**config.mk**
```make
export PLATFORM = asap7
export DESIGN_NAME = rr_txn_arbiter
export DESIGN_NICKNAME = d
export VERILOG_FILES = /design/src/rtl/arb_pkg.sv /design/src/rtl/rr_priority_pick.sv /design/src/rtl/rr_txn_arbiter.sv
export SDC_FILE = /design/constraint.sdc
export NUM_CORES = 1
export LEC_CHECK = 0
export ABC_AREA = 1
export BUFFER_PORTS_ARGS = -buffer_cell BUFx2_ASAP7_75t_R
export CORE_MARGIN = 1
export CORE_UTILIZATION = 42
export CORNER = WC
export DETAILED_ROUTE_END_ITERATION = 10
export PLACE_DENSITY = 0.76
export SKIP_CTS_REPAIR_TIMING = 1
export SKIP_LAST_GASP = 1
export SYNTH_ARGS = -nofsm -noshare
export SYNTH_HDL_FRONTEND = slang
export SYNTH_SLANG_ARGS = --single-unit
export TNS_END_PERCENT = 100
```
**constraint.sdc**
```tcl
# times in ps, capacitances in fF
create_clock -name clk -period 525 [get_ports clk]
set_input_delay 26.25 -clock clk [delete_from_list [all_inputs] [get_ports clk]]
set_output_delay 26.25 -clock clk [all_outputs]
set_load 1 [all_outputs]
```
**src/rtl/arb_pkg.sv**
```systemverilog
// Shared types and helpers for the round-robin transaction arbiter.
package arb_pkg;

  typedef enum logic {IDLE, BUSY} arb_state_t;

  localparam int DEFAULT_CNT_W = 16;

  // Mux-select width: at least one bit, even for a single requester.
  function automatic int sel_width(input int n);
    return (n <= 2) ? 1 : $clog2(n);
  endfunction

endpackage

```
**src/rtl/rr_priority_pick.sv**
```systemverilog
// Combinational rotating-priority picker: first set req bit scanning from ptr
// upward, modulo NUM_REQ. Returns one-hot winner, its binary index and any.
module rr_priority_pick
  import arb_pkg::*;
#(
  parameter int NUM_REQ = 4,
  parameter int SEL_W   = sel_width(NUM_REQ)
) (
  input  logic [NUM_REQ-1:0] req,
  input  logic [SEL_W-1:0]   ptr,
  output logic [NUM_REQ-1:0] winner,
  output logic [SEL_W-1:0]   index,
  output logic               any
);

  logic [NUM_REQ-1:0] req_rot;
  logic [SEL_W-1:0]   offset;

  // req_rot[k] is the request that sits k positions after the pointer.
  for (genvar gi = 0; gi < NUM_REQ; gi++) begin : g_rot
    assign req_rot[gi] = req[SEL_W'(ptr + gi)];
  end

  always_comb begin
    offset = '0;
    for (int k = NUM_REQ - 1; k >= 0; k--) begin
      if (req_rot[k]) offset = SEL_W'(k);
    end
  end

  assign any   = |req;
  assign index = (NUM_REQ == 1) ? '0 : SEL_W'(ptr + offset);

  always_comb begin
    winner = '0;
    if (any) winner[index] = 1'b1;
  end

endmodule

```
**src/rtl/rr_txn_arbiter.sv**
```systemverilog
// Round-robin arbiter that holds a grant for a whole transaction (until the last
// beat is accepted). Optional per-requester grant counters under ARB_STATS_EN.
module rr_txn_arbiter
  import arb_pkg::*;
#(
  parameter int NUM_REQ = 4,
  parameter int SEL_W   = 2,
  parameter int CNT_W   = DEFAULT_CNT_W
) (
  input  logic                     clk,
  input  logic                     rst_n,
  input  logic [NUM_REQ-1:0]       req,
  input  logic                     xfer_valid,
  input  logic                     xfer_ready,
  input  logic                     xfer_last,
  output logic [NUM_REQ-1:0]       grant,
  output logic [SEL_W-1:0]         grant_sel,
  output logic                     grant_active,
  input  logic                     stats_clr,
  output logic [NUM_REQ*CNT_W-1:0] grant_count
);

  if (!(NUM_REQ == 1 || NUM_REQ == 2 || NUM_REQ == 4 || NUM_REQ == 8)) begin : g_bad_num_req
    $error("rr_txn_arbiter: NUM_REQ must be 1, 2, 4 or 8");
  end
  if (SEL_W != sel_width(NUM_REQ)) begin : g_bad_sel_w
    $error("rr_txn_arbiter: SEL_W must equal max(1, clog2(NUM_REQ))");
  end

  arb_state_t         state_reg, state_next;
  logic [NUM_REQ-1:0] grant_reg, grant_next;
  logic [SEL_W-1:0]   sel_reg, sel_next;
  logic [SEL_W-1:0]   ptr_reg, ptr_next;
  logic [NUM_REQ-1:0] pick_winner;
  logic [SEL_W-1:0]   pick_index;
  logic               pick_any;
  logic               done;
  logic               issue;

  assign done = (state_reg == BUSY) && xfer_valid && xfer_ready && xfer_last;

  // On completion the pointer moves past the finished requester before the
  // same-edge re-arbitration, so one picker serves both the idle and re-grant paths.
  assign ptr_next = done ? SEL_W'((int'(sel_reg) + 1) % NUM_REQ) : ptr_reg;

  rr_priority_pick #(
    .NUM_REQ (NUM_REQ),
    .SEL_W   (SEL_W)
  ) u_pick (
    .req    (req),
    .ptr    (ptr_next),
    .winner (pick_winner),
    .index  (pick_index),
    .any    (pick_any)
  );

  always_comb begin
    state_next = state_reg;
    grant_next = grant_reg;
    sel_next   = sel_reg;
    issue      = 1'b0;
    case (state_reg)
      IDLE: begin
        if (pick_any) begin
          state_next = BUSY;
          grant_next = pick_winner;
          sel_next   = pick_index;
          issue      = 1'b1;
        end
      end
      BUSY: begin
        if (done) begin
          if (pick_any) begin
            grant_next = pick_winner;
            sel_next   = pick_index;
            issue      = 1'b1;
          end else begin
            state_next = IDLE;
            grant_next = '0;
            sel_next   = '0;
          end
        end
      end
    endcase
  end

  always_ff @(posedge clk or negedge rst_n) begin
    if (!rst_n) begin
      state_reg <= IDLE;
      grant_reg <= '0;
      sel_reg   <= '0;
      ptr_reg   <= '0;
    end else begin
      state_reg <= state_next;
      grant_reg <= grant_next;
      sel_reg   <= sel_next;
      ptr_reg   <= ptr_next;
    end
  end

  assign grant        = grant_reg;
  assign grant_sel    = sel_reg;
  assign grant_active = (state_reg == BUSY);

`ifdef ARB_STATS_EN
  // Saturating counters; a clear on the same edge as a grant wins.
  for (genvar gi = 0; gi < NUM_REQ; gi++) begin : g_cnt
    logic [CNT_W-1:0] cnt_reg;
    always_ff @(posedge clk or negedge rst_n) begin
      if (!rst_n) begin
        cnt_reg <= '0;
      end else if (stats_clr) begin
        cnt_reg <= '0;
      end else if (issue && pick_winner[gi] && (cnt_reg != '1)) begin
        cnt_reg <= cnt_reg + CNT_W'(1);
      end
    end
    assign grant_count[gi*CNT_W +: CNT_W] = cnt_reg;
  end
`else
  logic [1:0] unused_stats;
  assign unused_stats = {stats_clr, issue};
  assign grant_count  = '0;
`endif

endmodule

```
-- Yosys cells after proc, flatten, opt, wreduce, memory -nomap -nowiden
Index checks and enable logic that the tools add are counted.
Widths: inputs -> output; s select.
- bits in registers: 9
- latch bits: 0
- bits in writable memories: 0
- ROM bits: 0
- bits of input ports: 10
- output and inout port bits: 71
- logic and storage cells: 50
- memories kept: 0
- $add $sub $neg: 5
- multiply operators: 0
- divide/modulo/power cells: 0
- $lt $le $gt $ge: 6
- equal/unequal tests: 2
- shifts and indexed selects: 0
- muxes and demuxes: 26
- bitwise operators: 1
- reduce and logical (&&, ||, !) cells: 6
- operator list (cell ; number):
    $mux 2 ; 8
    $lt 2x3->1 const B ; 5
    $mux 4 ; 3
    $bmux 1 s2 ; 4
    $pmux 4 s2 ; 1
    $mux 1 ; 7
    $add 2x1->2 const B ; 2
    $add 2x2->2 const B ; 2
    $logic_and 1x1->1 ; 4
    $pmux 2 s2 ; 1
    $reduce_or 4->1 ; 1
    $add 2x2->2 ; 1
    $demux 1 s2 ; 1
    $ge 2x1->1 const B ; 1
    $ne 2x1->1 const B ; 1
    $ne 2x2->1 const B ; 1
    $pmux 1 s2 ; 1
    $reduce_and 2->1 ; 1
    $not 1->1 ; 1

-- Logic depth before layout (Yosys ltp)
Gate-level depths: netlist (run 1).
- depth after elaboration: 19
- mapped depth: 14
- depth with buffers taken out: 13

-- Cells and area by module
From an unflattened synthesis (run 1), not the netlist that was laid out.
- cell total of the unflattened synthesis: 190
- area, all modules: 20.981 µm²
- by module, submodules not included (module ; times used ; cells each ; area each (µm²) ; seq. area each (µm²)):
    rr_txn_arbiter ; 1 ; 125 ; 13.195 ; 3.412
    rr_priority_pick ; 1 ; 65 ; 7.786 ; 0.000

-- Least setup slack after synthesis (run 1)
Ideal clock, no wire load.
- kind: reg2reg
- start point: register state_reg (netlist: grant_active)
- end point: register grant_reg[1] (netlist: grant[1])
- setup time: 37.4 ps
- data arrival time: 513.9 ps
- required time: 487.6 ps
- path slack: -26.3 ps
- stages on the path, launching flop included: 11
- buffers on the path: 0
- period minus slack after synthesis: 551.3 ps
- cells stage by stage: DFFASRHQNx1 -> NOR2x1 -> NAND3x1 -> NAND2x2 -> XOR2x2 -> NAND2x1 -> NAND2x1 -> AOI21x1 -> XOR2x2 -> NAND2x2 -> OAI21x1
- word-level cells in the longest chain between the ends: 19
- elaborated cells between the ends (all ways): 33
- classes of those cells: add/sub (4); order compare (2); eq/ne (2); mux (19); bitwise (1); reduce/logical (5)
- RTL lines (what ; line ; text):
    start: declaration ; rr_txn_arbiter.sv:30 ; arb_state_t state_reg, state_next;
    start signal: assignment ; rr_txn_arbiter.sv:94 ; state_reg <= state_next;
    $logic_and 1x1->1 (3 in series) ; rr_txn_arbiter.sv:40 ; assign done = (state_reg == BUSY) && xfer_valid && xfer_ready && xfer_last;
    $mux 2 ; rr_txn_arbiter.sv:44 ; assign ptr_next = done ? SEL_W'((int'(sel_reg) + 1) % NUM_REQ) : ptr_reg;
    $add 2x2->2 ; rr_priority_pick.sv:21 ; assign req_rot[gi] = req[SEL_W'(ptr + gi)];
    $bmux 1 s2 ; rr_priority_pick.sv:21 ;
    $mux 1 (not written as such) ; rr_priority_pick.sv:21 ;
    $mux 2 (4 in series) ; rr_priority_pick.sv:27 ; if (req_rot[k]) offset = SEL_W'(k);
    $add 2x2->2 ; rr_priority_pick.sv:32 ; assign index = (NUM_REQ == 1) ? '0 : SEL_W'(ptr + offset);
    $lt 2x3->1 (not written as such) or $ge 2x1->1 (tied branches) ; rr_priority_pick.sv:36 ; if (any) winner[index] = 1'b1;
    $logic_and 1x1->1 (not written as such) ; rr_priority_pick.sv:36 ;
    $mux 1 (not written as such) ; rr_priority_pick.sv:36 ;
    $demux 1 s2 ; rr_priority_pick.sv:36 ;
    $mux 4 ; rr_txn_arbiter.sv:73 ; if (pick_any) begin
    $mux 4 ; rr_txn_arbiter.sv:72 ; if (done) begin
    $pmux 4 s2 ; rr_txn_arbiter.sv:62 ; case (state_reg)
    end signal: assignment ; rr_txn_arbiter.sv:95 ; grant_reg <= grant_next;
    end: declaration ; rr_txn_arbiter.sv:31 ; logic [NUM_REQ-1:0] grant_reg, grant_next;
Parallel ways exist; a longest one is shown, timed or not. The select of a mux whose other input is x is not followed.
A chain may end at the register's enable or synchronous reset.

-- Final worst setup path (run 1)
- start point: register state_reg (netlist: grant_active)
- end point: register grant_reg[2] (netlist: grant[2])
The elaborated chain is that of the path after synthesis.

==> reports/qor.txt, run 1 <==
OUTCOME
---------------------------------------------------------------------------------
Run status                                                           finished, violations left
Failing checks                                                       negative setup slack

SYNTH
---------------------------------------------------------------------------------
Commonest cells in the synthesized netlist                           65 x BUFx2_ASAP7_75t_R, 24 x NAND2x1_ASAP7_75t_R, 19 x OAI21x1_ASAP7_75t_R, 17 x INVx1_ASAP7_75t_R, 11 x AOI21x1_ASAP7_75t_R
Library cell occupying the most area in the post-synthesis netlist   BUFx2_ASAP7_75t_R
Post-synthesis sequential area ratio                                       17.88%
Fraction of post-synthesis cell area in the top cell type by area          24.83%
Share of synthesized registers carrying an async set or reset              100.0%
Warnings, synthesis                                                             1
Post-Syn Area                                                           19.09 µm²
Predominant post-synthesis flop cell                                 DFFASRHQNx1_ASAP7_75t_R
Number of instances in the synthesized netlist                                182
Count of different cell masters after synthesis                                22
Top cells by area, synth                                             BUFx2_ASAP7_75t_R 25%, DFFASRHQNx1_ASAP7_75t_R 18%, OAI21x1_ASAP7_75t_R 12%
Number of synthesized register bits                                             9
Most frequently used cell type in the post-synthesis netlist         BUFx2_ASAP7_75t_R
Average cell area after synthesis                                      0.1049 µm²

CLOCK NETWORK
---------------------------------------------------------------------------------
Deepest level of the CTS H-tree                                                 1
Num CTS Buffers                                                                 3
Library cell used as clock root buffer                               BUFx2_ASAP7_75t_R
Number of sinks on the clock net                                                9
TritonCTS clock tree                                                        built
Clock-pin slew on the worst setup and hold paths                            26 ps
Clk Latency, worst-skew pair                                                56 ps
Maximum count of clock buffers along a single path                              2

PLACED DESIGN
---------------------------------------------------------------------------------
GP Congestion                                                              0.4770
DP Area                                                                 21.53 µm²
Half-perimeter wire length of the detailed placement result              293.1 µm
# port buffers                                                                 15
Placed Instances                                                              269

PWR
---------------------------------------------------------------------------------
Total Power Consumption                                                 0.1832 mW
Worst supply voltage drop on vdd                                          2227 µV
Power per standard cell area                                          8054 nW/µm²
Static power due to leakage                                              193.4 nW

FINISH
---------------------------------------------------------------------------------
Non-filler instance count after layout                                        283
Fraction of final layout cells sized beyond drive strength 1               28.51%
Area growth from synthesis to final layout                                 19.18%
Count of nets after finishing                                                 246
Number of flip-flops under the largest register name                            4
Number of diodes added for antenna fixing                                       0
Area of all placed cells without fillers                                22.74 µm²

STA
---------------------------------------------------------------------------------
Timing-limited maximum frequency                                        1.881 GHz
Unrepaired setup endpoints after global routing                               yes
Final clock period utilization by the worst path                           101.3%
Slew Viols, Final                                                               0
Final Hold Fails                                                                0
Worst setup margin                                                      -6.598 ps
Post-route worst hold slack                                              13.00 ps
Worst slew margin relative to its limit                                    73.70%
Worst clock skew                                                         3.228 ps
Setup-violating endpoint count in the final report                              5
Actual slew at the worst max-slew pin                                    84.15 ps
Min Tclk post-route                                                      531.6 ps

FLOW RUN
---------------------------------------------------------------------------------
MaxCap Viol Count                                                               0

FLOORPLANNING
---------------------------------------------------------------------------------
DIE AREA                                                                76.39 µm²
Number of ports placed on the die boundary                                     81
Initial Utilization                                                        43.98%
Die width                                                                8.740 µm
FP Rows                                                                        24
Vertical die dimension                                                   8.740 µm
Core Region                                                             43.39 µm²

CRITICAL PATH
---------------------------------------------------------------------------------
Levels on crit path                                                            15
Endpoint of the lowest-slack register-to-register path                   grant[2]
Startpoint of the lowest-slack register-to-register path             grant_active
Cell occurring most often along the worst timing path                OAI21x1_ASAP7_75t_R
CP Data Required Time                                                      551 ps
Critical path's top delay family                                     buffers and inverters
Cell at the slowest stage of the critical path                       DFFASRHQNx1_ASAP7_75t_R
WS Path Type                                                         flip-flop to flip-flop
CP Data Arrival Time                                                       557 ps
CP peak stage delay                                                         95 ps
Sequence of cells on the critical path                               BUFx3 > INVx5 > NAND2x2 > OAI21x1 > BUFx6f > BUFx6f > AOI21x1 > OAI21x1 > NAND2x1 > BUFx3 > OAI21x1 > NAND3x1 > NAND2x1 > XOR2x1 > OAI21x1
Critical path startpoint category                                       flip-flop
Sort of element at the end of the critical path                         flip-flop
Slack of the worst reg-to-reg path                                          -7 ps
Buffers & Inverters on Critical Path                                            5
Setup crit end                                                           grant[2]
Largest fanout on the critical path                                             4
Setup crit start                                                     grant_active
Worst reg2reg path depth                                                       15

GLOBAL ROUTE
---------------------------------------------------------------------------------
Global-route wire length before repair                                     495 µm
Global-route usage over all layers                                         4.994%
Maximum number of pins on one net before global-route repair                   10
Overflow left after global routing                                              0
Via count of the first global-routing pass                                  1,253

ROUTE
---------------------------------------------------------------------------------
Initial DRT Pass Iterations                                                     2
Via count                                                                   1,309
DRC violations left                                                             0
Starting DRC count in detailed routing                                          4
Detail Route Antenna Nets                                                       0
Drt wl/cell                                                              1.134 µm
Routed vias/inst                                                            4.625
Total wire length                                                          321 µm

HOLD PATH
---------------------------------------------------------------------------------
Worst min path class                                                 input port to asynchronous set/reset pin

-- placed cells by master, fill, tap and decap left out, drive strengths merged --
| master | synthesis | routed |
|---|---|---|
| AOI21 | 11 | 11 |
| NAND3 | 7 | 7 |
| AO21 | 1 | 1 |
| AND4 | 1 | 1 |
| BUF | 66 | 48 |
| AND2 | 2 | 2 |
| OA21 | 1 | 1 |
| INV | 21 | 21 |
| XOR2 | 5 | 5 |
| TIELO | 1 | 64 |
| TIEHI | 1 | 9 |
| NOR2 | 6 | 6 |
| OAI21 | 19 | 19 |
| NAND2 | 30 | 30 |
| DFFASRHQN | 9 | 9 |
| XNOR2 | 1 | 1 |
-- cell families after synthesis --
family          after synthesis  share of synthesized area [%]
compound gates               32                          19.33
simple gates                 46                          26.36
other cells                   2                         0.4584
buf+inv                      87                          30.79
xor+xnor                      6                          5.195
flops                         9                          17.88
-- per-stage QoR --
step	setup slack (ps)	utilization [%]	setup TNS [ps]
3_3_place_gp	-22.23	49.63	-89.65
2_1_floorplan	-26.30	-	-137.5
6_report	-6.598	52.42	-17.59
5_1_grt	-29.00	52.42	-133.2
3_5_place_dp	-27.39	49.63	-113.2
4_1_cts	-30.23	50.30	-124.6
-- layer usage --
metal  part of all wire [%]  global-route usage [%]  routed length, µm
M2                       30                   8.538                 97
M3                       48                   10.28                154
M4                       12                   2.788                 39
M5                      9.0                   2.918                 29
M6                        0                       0                  0
M7                        0                       0                  0
-- power by group --
part / switching [mW] / leakage, nW / internal (mW)
registers: 0.00284 / 20.5 / 0.0240
clock network: 0.00528 / 3.77 / 0.00598
logic: 0.0791 / 169 / 0.0658
-- area by class of cell --
type	count	area, µm²
inverter	21	1.035
sequential	9	3.412
multi-input combinational	84	9.710
timing repair buffer	44	3.703
tie	73	3.193
tap	48	1.400
fill	271	20.65
clock buffer	4	0.2916
-- worst min-delay path by stage --
stage / start / end / cells after the start
global route: rst_n / grant[0] / 3
floorplan: rst_n / grant[0] / 0
finish: rst_n / grant[0] / 3
CTS: rst_n / grant[2] / 1
detailed placement: rst_n / grant[2] / 1
global placement: rst_n / grant[0] / 1
-- worst register-to-register path, stage by stage, from the launching register on --
cell and delay (ps):
DFFASRHQNx1_ASAP7_75t_R 95, BUFx3_ASAP7_75t_R 39, INVx5_ASAP7_75t_R 12, NAND2x2_ASAP7_75t_R 21, OAI21x1_ASAP7_75t_R 28, BUFx6f_ASAP7_75t_R 37, BUFx6f_ASAP7_75t_R 27, AOI21x1_ASAP7_75t_R 19
OAI21x1_ASAP7_75t_R 20, NAND2x1_ASAP7_75t_R 29, BUFx3_ASAP7_75t_R 33, OAI21x1_ASAP7_75t_R 22, NAND3x1_ASAP7_75t_R 29, NAND2x1_ASAP7_75t_R 24, XOR2x1_ASAP7_75t_R 45, OAI21x1_ASAP7_75t_R 22
(Power assumes the default switching activity.)
==> inputs of run 2 (changes only) <==
--- a/config.mk
+++ b/config.mk
@@ -5,13 +5,12 @@
 export SDC_FILE = /design/constraint.sdc
 export NUM_CORES = 1
 export LEC_CHECK = 0
-export ABC_AREA = 1
 export BUFFER_PORTS_ARGS = -buffer_cell BUFx2_ASAP7_75t_R
 export CORE_MARGIN = 1
-export CORE_UTILIZATION = 42
+export CORE_UTILIZATION = 39
 export CORNER = WC
 export DETAILED_ROUTE_END_ITERATION = 10
-export PLACE_DENSITY = 0.76
+export PLACE_DENSITY = 0.75
 export SKIP_CTS_REPAIR_TIMING = 1
 export SKIP_LAST_GASP = 1
 export SYNTH_ARGS = -nofsm -noshare
==> run 2 against run 1 <==
- the flow now finishes without violations
- first-iteration DRC count grew to 5.0 times the previous value
- via count shrank 19%
- clock power is essentially flat
- flip-flop and latch count is the same
- register-to-register slack gained 56 ps
- non-clock buffer count shrank 27
- cell count shrank 24%
- global-route usage is essentially flat
- synthesized cell count shrank 20%
- count of clock-buffer cells in the layout is the same
- worst setup slack gained 56 ps
- critical endpoint is now grant[3]
- largest power group unchanged
==> reports/qor.txt, run 2 <==
OUTCOME
---------------------------------------------------------------------------------
Run status                                                           complete, no violations

CRITICAL PATH
---------------------------------------------------------------------------------
CP peak stage delay                                                        114 ps
CP Data Required Time                                                      549 ps
CP Data Arrival Time                                                       499 ps
Cell at the slowest stage of the critical path                       DFFASRHQNx1_ASAP7_75t_R
Critical path's top delay family                                     compound AO/OA/AOI/OAI gates
Critical path startpoint category                                       flip-flop
WS Path Type                                                         flip-flop to flip-flop
Sequence of cells on the critical path                               XOR2x2 > OR4x1 > AO33x2 > AO221x2 > OR2x2 > OAI22x1
Largest fanout on the critical path                                             4
Buffers & Inverters on Critical Path                                            0
Sort of element at the end of the critical path                         flip-flop

STA
---------------------------------------------------------------------------------
Timing-limited maximum frequency                                        2.102 GHz
Worst setup margin                                                       49.37 ps
Min Tclk post-route                                                      475.6 ps
Setup-violating endpoint count in the final report                              0
Worst clock skew                                                         3.817 ps
Post-route worst hold slack                                              12.80 ps
Final clock period utilization by the worst path                           90.60%
Worst slew margin relative to its limit                                    69.33%
Unrepaired setup endpoints after global routing                                no
Slew Viols, Final                                                               0
Post-route setup TNS                                                         0 ps
Actual slew at the worst max-slew pin                                    98.15 ps
Final Hold Fails                                                                0

PLACED DESIGN
---------------------------------------------------------------------------------
Half-perimeter wire length of the detailed placement result              242.5 µm
Placed Instances                                                              208
GP Congestion                                                              0.4619
# port buffers                                                                 15
Post-placement worst setup slack                                         50.89 ps
DP Area                                                                 15.67 µm²

CLOCK NETWORK
---------------------------------------------------------------------------------
Maximum count of clock buffers along a single path                              2
Deepest level of the CTS H-tree                                                 1
TritonCTS clock tree                                                        built
Clk Latency, worst-skew pair                                                56 ps
Number of sinks on the clock net                                                9
Library cell used as clock root buffer                               BUFx2_ASAP7_75t_R
Num CTS Buffers                                                                 3
Clock-pin slew on the worst setup and hold paths                            26 ps

SYNTH
---------------------------------------------------------------------------------
Commonest cells in the synthesized netlist                           64 x BUFx2_ASAP7_75t_R, 14 x INVx1_ASAP7_75t_R, 9 x DFFASRHQNx1_ASAP7_75t_R, 5 x AND2x2_ASAP7_75t_R
Warnings, synthesis                                                             1
Library cell occupying the most area in the post-synthesis netlist   BUFx2_ASAP7_75t_R
Average cell area after synthesis                                      0.1047 µm²
Post-Syn Area                                                           15.18 µm²
Share of synthesized registers carrying an async set or reset              100.0%
Top cells by area, synth                                             BUFx2_ASAP7_75t_R 31%, DFFASRHQNx1_ASAP7_75t_R 22%, INVx1_ASAP7_75t_R 4.0%
Predominant post-synthesis flop cell                                 DFFASRHQNx1_ASAP7_75t_R
Post-synthesis sequential area ratio                                       22.48%
Count of different cell masters after synthesis                                34
Number of instances in the synthesized netlist                                145
Fraction of post-synthesis cell area in the top cell type by area          30.74%
Number of synthesized register bits                                             9
Most frequently used cell type in the post-synthesis netlist         BUFx2_ASAP7_75t_R

ROUTE
---------------------------------------------------------------------------------
Routed vias/inst                                                            4.925
Starting DRC count in detailed routing                                         20
Initial DRT Pass Iterations                                                     2
Drt wl/cell                                                              1.285 µm
Detail Route Antenna Nets                                                       0
DRC violations left                                                             0
Total wire length                                                          275 µm
Via count                                                                   1,054

FINISH
---------------------------------------------------------------------------------
Area of all placed cells without fillers                                16.11 µm²
Commonest cells after routing, fill and taps aside                   64 x TIELOx1_ASAP7_75t_R, 21 x BUFx2_ASAP7_75t_R, 14 x INVx1_ASAP7_75t_R
Non-filler instance count after layout                                        214
Number of flip-flops under the largest register name                            4
Fraction of final layout cells sized beyond drive strength 1               25.29%
Number of diodes added for antenna fixing                                       0
FILL cells                                                                    228
Area growth from synthesis to final layout                                 6.146%
Count of nets after finishing                                                 181
Leading cell type in the layout, fill and taps excluded              TIELOx1_ASAP7_75t_R

PWR
---------------------------------------------------------------------------------
Power per standard cell area                                          4342 nW/µm²
Worst supply voltage drop on vdd                                          1104 µV
Static power due to leakage                                              117.0 nW

FLOORPLANNING
---------------------------------------------------------------------------------
FP Rows                                                                        22
Initial Utilization                                                        41.15%
Number of ports placed on the die boundary                                     81
Die width                                                                8.238 µm
Vertical die dimension                                                   8.238 µm
DIE AREA                                                                67.86 µm²
Core Region                                                             36.89 µm²

GLOBAL ROUTE
---------------------------------------------------------------------------------
Global-route wire length before repair                                     422 µm
Via count of the first global-routing pass                                  1,051
Maximum number of pins on one net before global-route repair                   10
Overflow left after global routing                                              0
Global-route usage over all layers                                         4.998%

FLOW RUN
---------------------------------------------------------------------------------
MaxCap Viol Count                                                               0

HOLD PATH
---------------------------------------------------------------------------------
Worst min path class                                                 input port to asynchronous set/reset pin

-- run 2: path summary, 6_finish.rpt --
check,end,depth (start not counted),slack [ps],startpoint
setup reg to reg,grant[3],6,49,grant_sel[1]
max in group asynchronous,grant_sel[1],3,488,rst_n
setup / recovery,grant[3],6,49,grant_sel[1]
hold / removal,ptr_reg[0],3,13,rst_n
hold reg to reg,grant[2],1,83,grant[2]
min in group clk,grant[2],3,26,req[1]
-- run 2: area by class of cell --
| type | count | area [µm²] | share of cell area (%) |
|---|---|---|---|
| multi-input cells | 51 | 5.963 | 37.01 |
| flip-flops and latches | 9 | 3.412 | 21.18 |
| tie cells | 73 | 3.193 | 19.82 |
| well taps | 44 | 1.283 | 7.964 |
| repair buffers | 17 | 1.239 | 7.692 |
| inverters | 16 | 0.7290 | 4.525 |
| clock buffers | 4 | 0.2916 | 1.810 |
-- run 2: per-stage QoR --
stage | power, mW | util, %
floorplan | 0.05785 | -
global placement | 0.05887 | 42.49
detailed placement | 0.05896 | 42.49
CTS | 0.06998 | 43.28
global route | 0.07346 | 43.68
finish | 0.06996 | 43.68
-- run 2: where the power goes --
part           switching [mW]  total (mW)  internal [mW]
combinational          0.0182      0.0351         0.0168
clock                 0.00507      0.0111        0.00597
sequential            0.00338      0.0238         0.0204
-- run 2: worst register-to-register path: cells and delay by family (launching register included) --
kind / cells / stage delay (ps)
AO/OA/AOI/OAI: 3 / 154
AND/OR/NAND/NOR: 2 / 116
flip-flops: 1 / 114
XOR/XNOR: 1 / 59
-- run 2: per-layer routing --
| layer | track usage, % | wire (µm) | vias to the layer above |
|---|---|---|---|
| M5 | 2.835 | 31 | 0 |
| M3 | 8.811 | 118 | 100 |
| M1 | - | - | 394 |
| M7 | 0 | 0 | - |
| M6 | 0 | 0 | 0 |
| M2 | 8.218 | 77 | 509 |
| M4 | 5.160 | 48 | 51 |
-- run 2: kinds of logic (layout without fill, tap and decap cells) --
logic type / after synthesis / in the layout / synth area share [%]
AO/OA/AOI/OAI: 25 / 25 / 22.57
flip-flops: 9 / 9 / 22.48
AND/OR/NAND/NOR: 25 / 25 / 15.66
XOR/XNOR: 1 / 1 / 1.057
buffers and inverters: 83 / 37 / 37.66
other: 2 / 73 / 0.5764
==> inputs of run 3 (changes only) <==
--- a/config.mk
+++ b/config.mk
@@ -11,6 +11,7 @@
 export CORNER = WC
 export DETAILED_ROUTE_END_ITERATION = 10
 export PLACE_DENSITY = 0.75
+export RECOVER_POWER = 25
 export SKIP_CTS_REPAIR_TIMING = 1
 export SKIP_LAST_GASP = 1
 export SYNTH_ARGS = -nofsm -noshare
==> constraint.sdc (replaced) <==
# times in ps, capacitances in fF
create_clock -name clk -period 420 [get_ports clk]
set_input_delay 21 -clock clk [delete_from_list [all_inputs] [get_ports clk]]
set_output_delay 21 -clock clk [all_outputs]
set_load 1 [all_outputs]
==> run 3 against run 2 <==
- the run now ends with negative setup slack unresolved
- power increased by 35%
- register-to-register slack got worse by 62 ps
- non-clock buffer count increased by 13
==> reports/qor.txt, run 3 (synthesis results as in run 2) <==
STA
---------------------------------------------------------------------------
Timing-limited maximum frequency                                  2.314 GHz
Min Tclk post-route                                                432.2 ps
Unrepaired setup endpoints after global routing                         yes
Post-route worst hold slack                                        8.386 ps
Post-route setup TNS                                              -57.85 ps
Worst clock skew                                                   3.440 ps
Slew Viols, Final                                                         0
Worst setup margin                                                -12.25 ps
Actual slew at the worst max-slew pin                              79.35 ps
Final Hold Fails                                                          0
Worst slew margin relative to its limit                              75.20%
Final clock period utilization by the worst path                     102.9%
Setup-violating endpoint count in the final report                        6

OUTCOME
---------------------------------------------------------------------------
Run status                                                     finished, violations left
Failing checks                                                 negative setup slack

FINISH
---------------------------------------------------------------------------
Number of flip-flops under the largest register name                      4
Commonest cells after routing, fill and taps aside             64 x TIELOx1_ASAP7_75t_R, 31 x BUFx2_ASAP7_75t_R, 14 x INVx1_ASAP7_75t_R
Number of diodes added for antenna fixing                                 0
Count of nets after finishing                                           194
Fraction of final layout cells sized beyond drive strength 1         31.15%
Non-filler instance count after layout                                  227
Area of all placed cells without fillers                          17.12 µm²
Leading cell type in the layout, fill and taps excluded        TIELOx1_ASAP7_75t_R
Area growth from synthesis to final layout                           12.77%

PWR
---------------------------------------------------------------------------
Power per standard cell area                                    5509 nW/µm²
Worst supply voltage drop on vdd                                    1154 µV
Static power due to leakage                                        135.1 nW

PLACED DESIGN
---------------------------------------------------------------------------
Post-placement worst setup slack                                  -19.27 ps
DP Area                                                           16.65 µm²
GP Congestion                                                        0.4862
# port buffers                                                           15
Half-perimeter wire length of the detailed placement result          253 µm
Placed Instances                                                        221

FLOORPLANNING
---------------------------------------------------------------------------
DIE AREA                                                          67.86 µm²
Vertical die dimension                                             8.238 µm
Die width                                                          8.238 µm
Number of ports placed on the die boundary                               81
Core Region                                                       36.89 µm²
Initial Utilization                                                  41.15%
FP Rows                                                                  22

GLOBAL ROUTE
---------------------------------------------------------------------------
M3 usage                                                             10.04%
M2 Resource Use GR                                                   8.412%
Global-route usage over all layers                                   5.109%
Global-route M4 utilization                                          4.054%
Global-route wire length before repair                               441 µm
Maximum number of pins on one net before global-route repair             10
Most utilized layer in the global route result                           M3
Via count of the first global-routing pass                            1,097
Overflow left after global routing                                        0

ROUTE
---------------------------------------------------------------------------
Drt wl/cell                                                        1.264 µm
Routed vias/inst                                                      4.846
Detail Route Antenna Nets                                                 0
Initial DRT Pass Iterations                                               3
Sum of routed wire segments on M2                                     82 µm
Starting DRC count in detailed routing                                    7
Total wire length                                                    287 µm
Routed wl M3                                                         129 µm
DRC violations left                                                       0
M4 routed WL                                                          43 µm
Via count                                                             1,100

CRITICAL PATH
---------------------------------------------------------------------------
Startpoint of the lowest-slack register-to-register path       grant_sel[0]
Slack of the worst reg-to-reg path                                   -12 ps
CP Data Required Time                                                467 ps
Critical path startpoint category                                 flip-flop
CP Data Arrival Time                                                 479 ps
Largest fanout on the critical path                                       5
Endpoint of the lowest-slack register-to-register path             grant[0]
Sort of element at the end of the critical path                   flip-flop
WS Path Type                                                   flip-flop to flip-flop
Worst reg2reg path depth                                                  7

CLOCK NETWORK
---------------------------------------------------------------------------
TritonCTS clock tree                                                  built
Number of sinks on the clock net                                          9
Clk Latency, worst-skew pair                                          55 ps
Num CTS Buffers                                                           3
Deepest level of the CTS H-tree                                           1
Library cell used as clock root buffer                         BUFx2_ASAP7_75t_R
Clock-pin slew on the worst setup and hold paths                      25 ps
Maximum count of clock buffers along a single path                        2

HOLD PATH
---------------------------------------------------------------------------
Worst min path class                                           input port to asynchronous set/reset pin

FLOW RUN
---------------------------------------------------------------------------
MaxCap Viol Count                                                         0

-- run 3: final cells by class --
type / instances / area, µm²
timing repair buffer: 30 / 2.231
tie: 73 / 3.193
sequential: 9 / 3.412
tap: 44 / 1.283
clock buffer: 4 / 0.2916
inverter: 16 / 0.7290
fill: 216 / 19.77
multi-input combinational: 51 / 5.978
-- run 3: worst max-delay path by stage --
stage | start | endpoint | slack (ps) | cells past startpoint
3_5_place_dp | grant_sel[0] | grant[0] | -19 | 7
4_1_cts | grant_sel[0] | grant[0] | -22 | 7
6_report | grant_sel[0] | grant[0] | -12 | 7
3_3_place_gp | grant_sel[0] | grant[0] | -17 | 7
5_1_grt | grant_sel[0] | grant[1] | -24 | 8
2_1_floorplan | grant_sel[1] | grant[3] | -29 | 6
-- run 3: routing by layer --
metal / up-vias / part of all wire, %
M7: - / 0
M6: 0 / 0
M5: 0 / 11
M4: 47 / 15
M3: 106 / 45
M2: 527 / 29
M1: 420 / -
-- run 3: report_power, final --
group          internal, mW  switching (mW)  total (mW)  leakage [nW]
Sequential           0.0255         0.00319      0.0287          21.1
Clock               0.00746         0.00620      0.0137          3.77
Combinational        0.0264          0.0254      0.0519           110
Total                0.0594          0.0348      0.0943           135
-- run 3: stage by stage --
stage / utilization [%] / total power [mW]
2_1_floorplan: - / 0.07211
3_3_place_gp: 45.14 / 0.08005
3_5_place_dp: 45.14 / 0.08004
4_1_cts: 45.93 / 0.09380
5_1_grt: 46.40 / 0.09877
6_report: 46.40 / 0.09431
-- run 3: worst max-delay path: stages, from the launching register on --
cell	delay [ps]
DFFASRHQNx1_ASAP7_75t_R	103
XOR2x2_ASAP7_75t_R	50
OR4x1_ASAP7_75t_R	61
BUFx3_ASAP7_75t_R	35
NAND2x2_ASAP7_75t_R	23
AOI211x1_ASAP7_75t_R	27
OA33x2_ASAP7_75t_R	76
AO32x1_ASAP7_75t_R	48
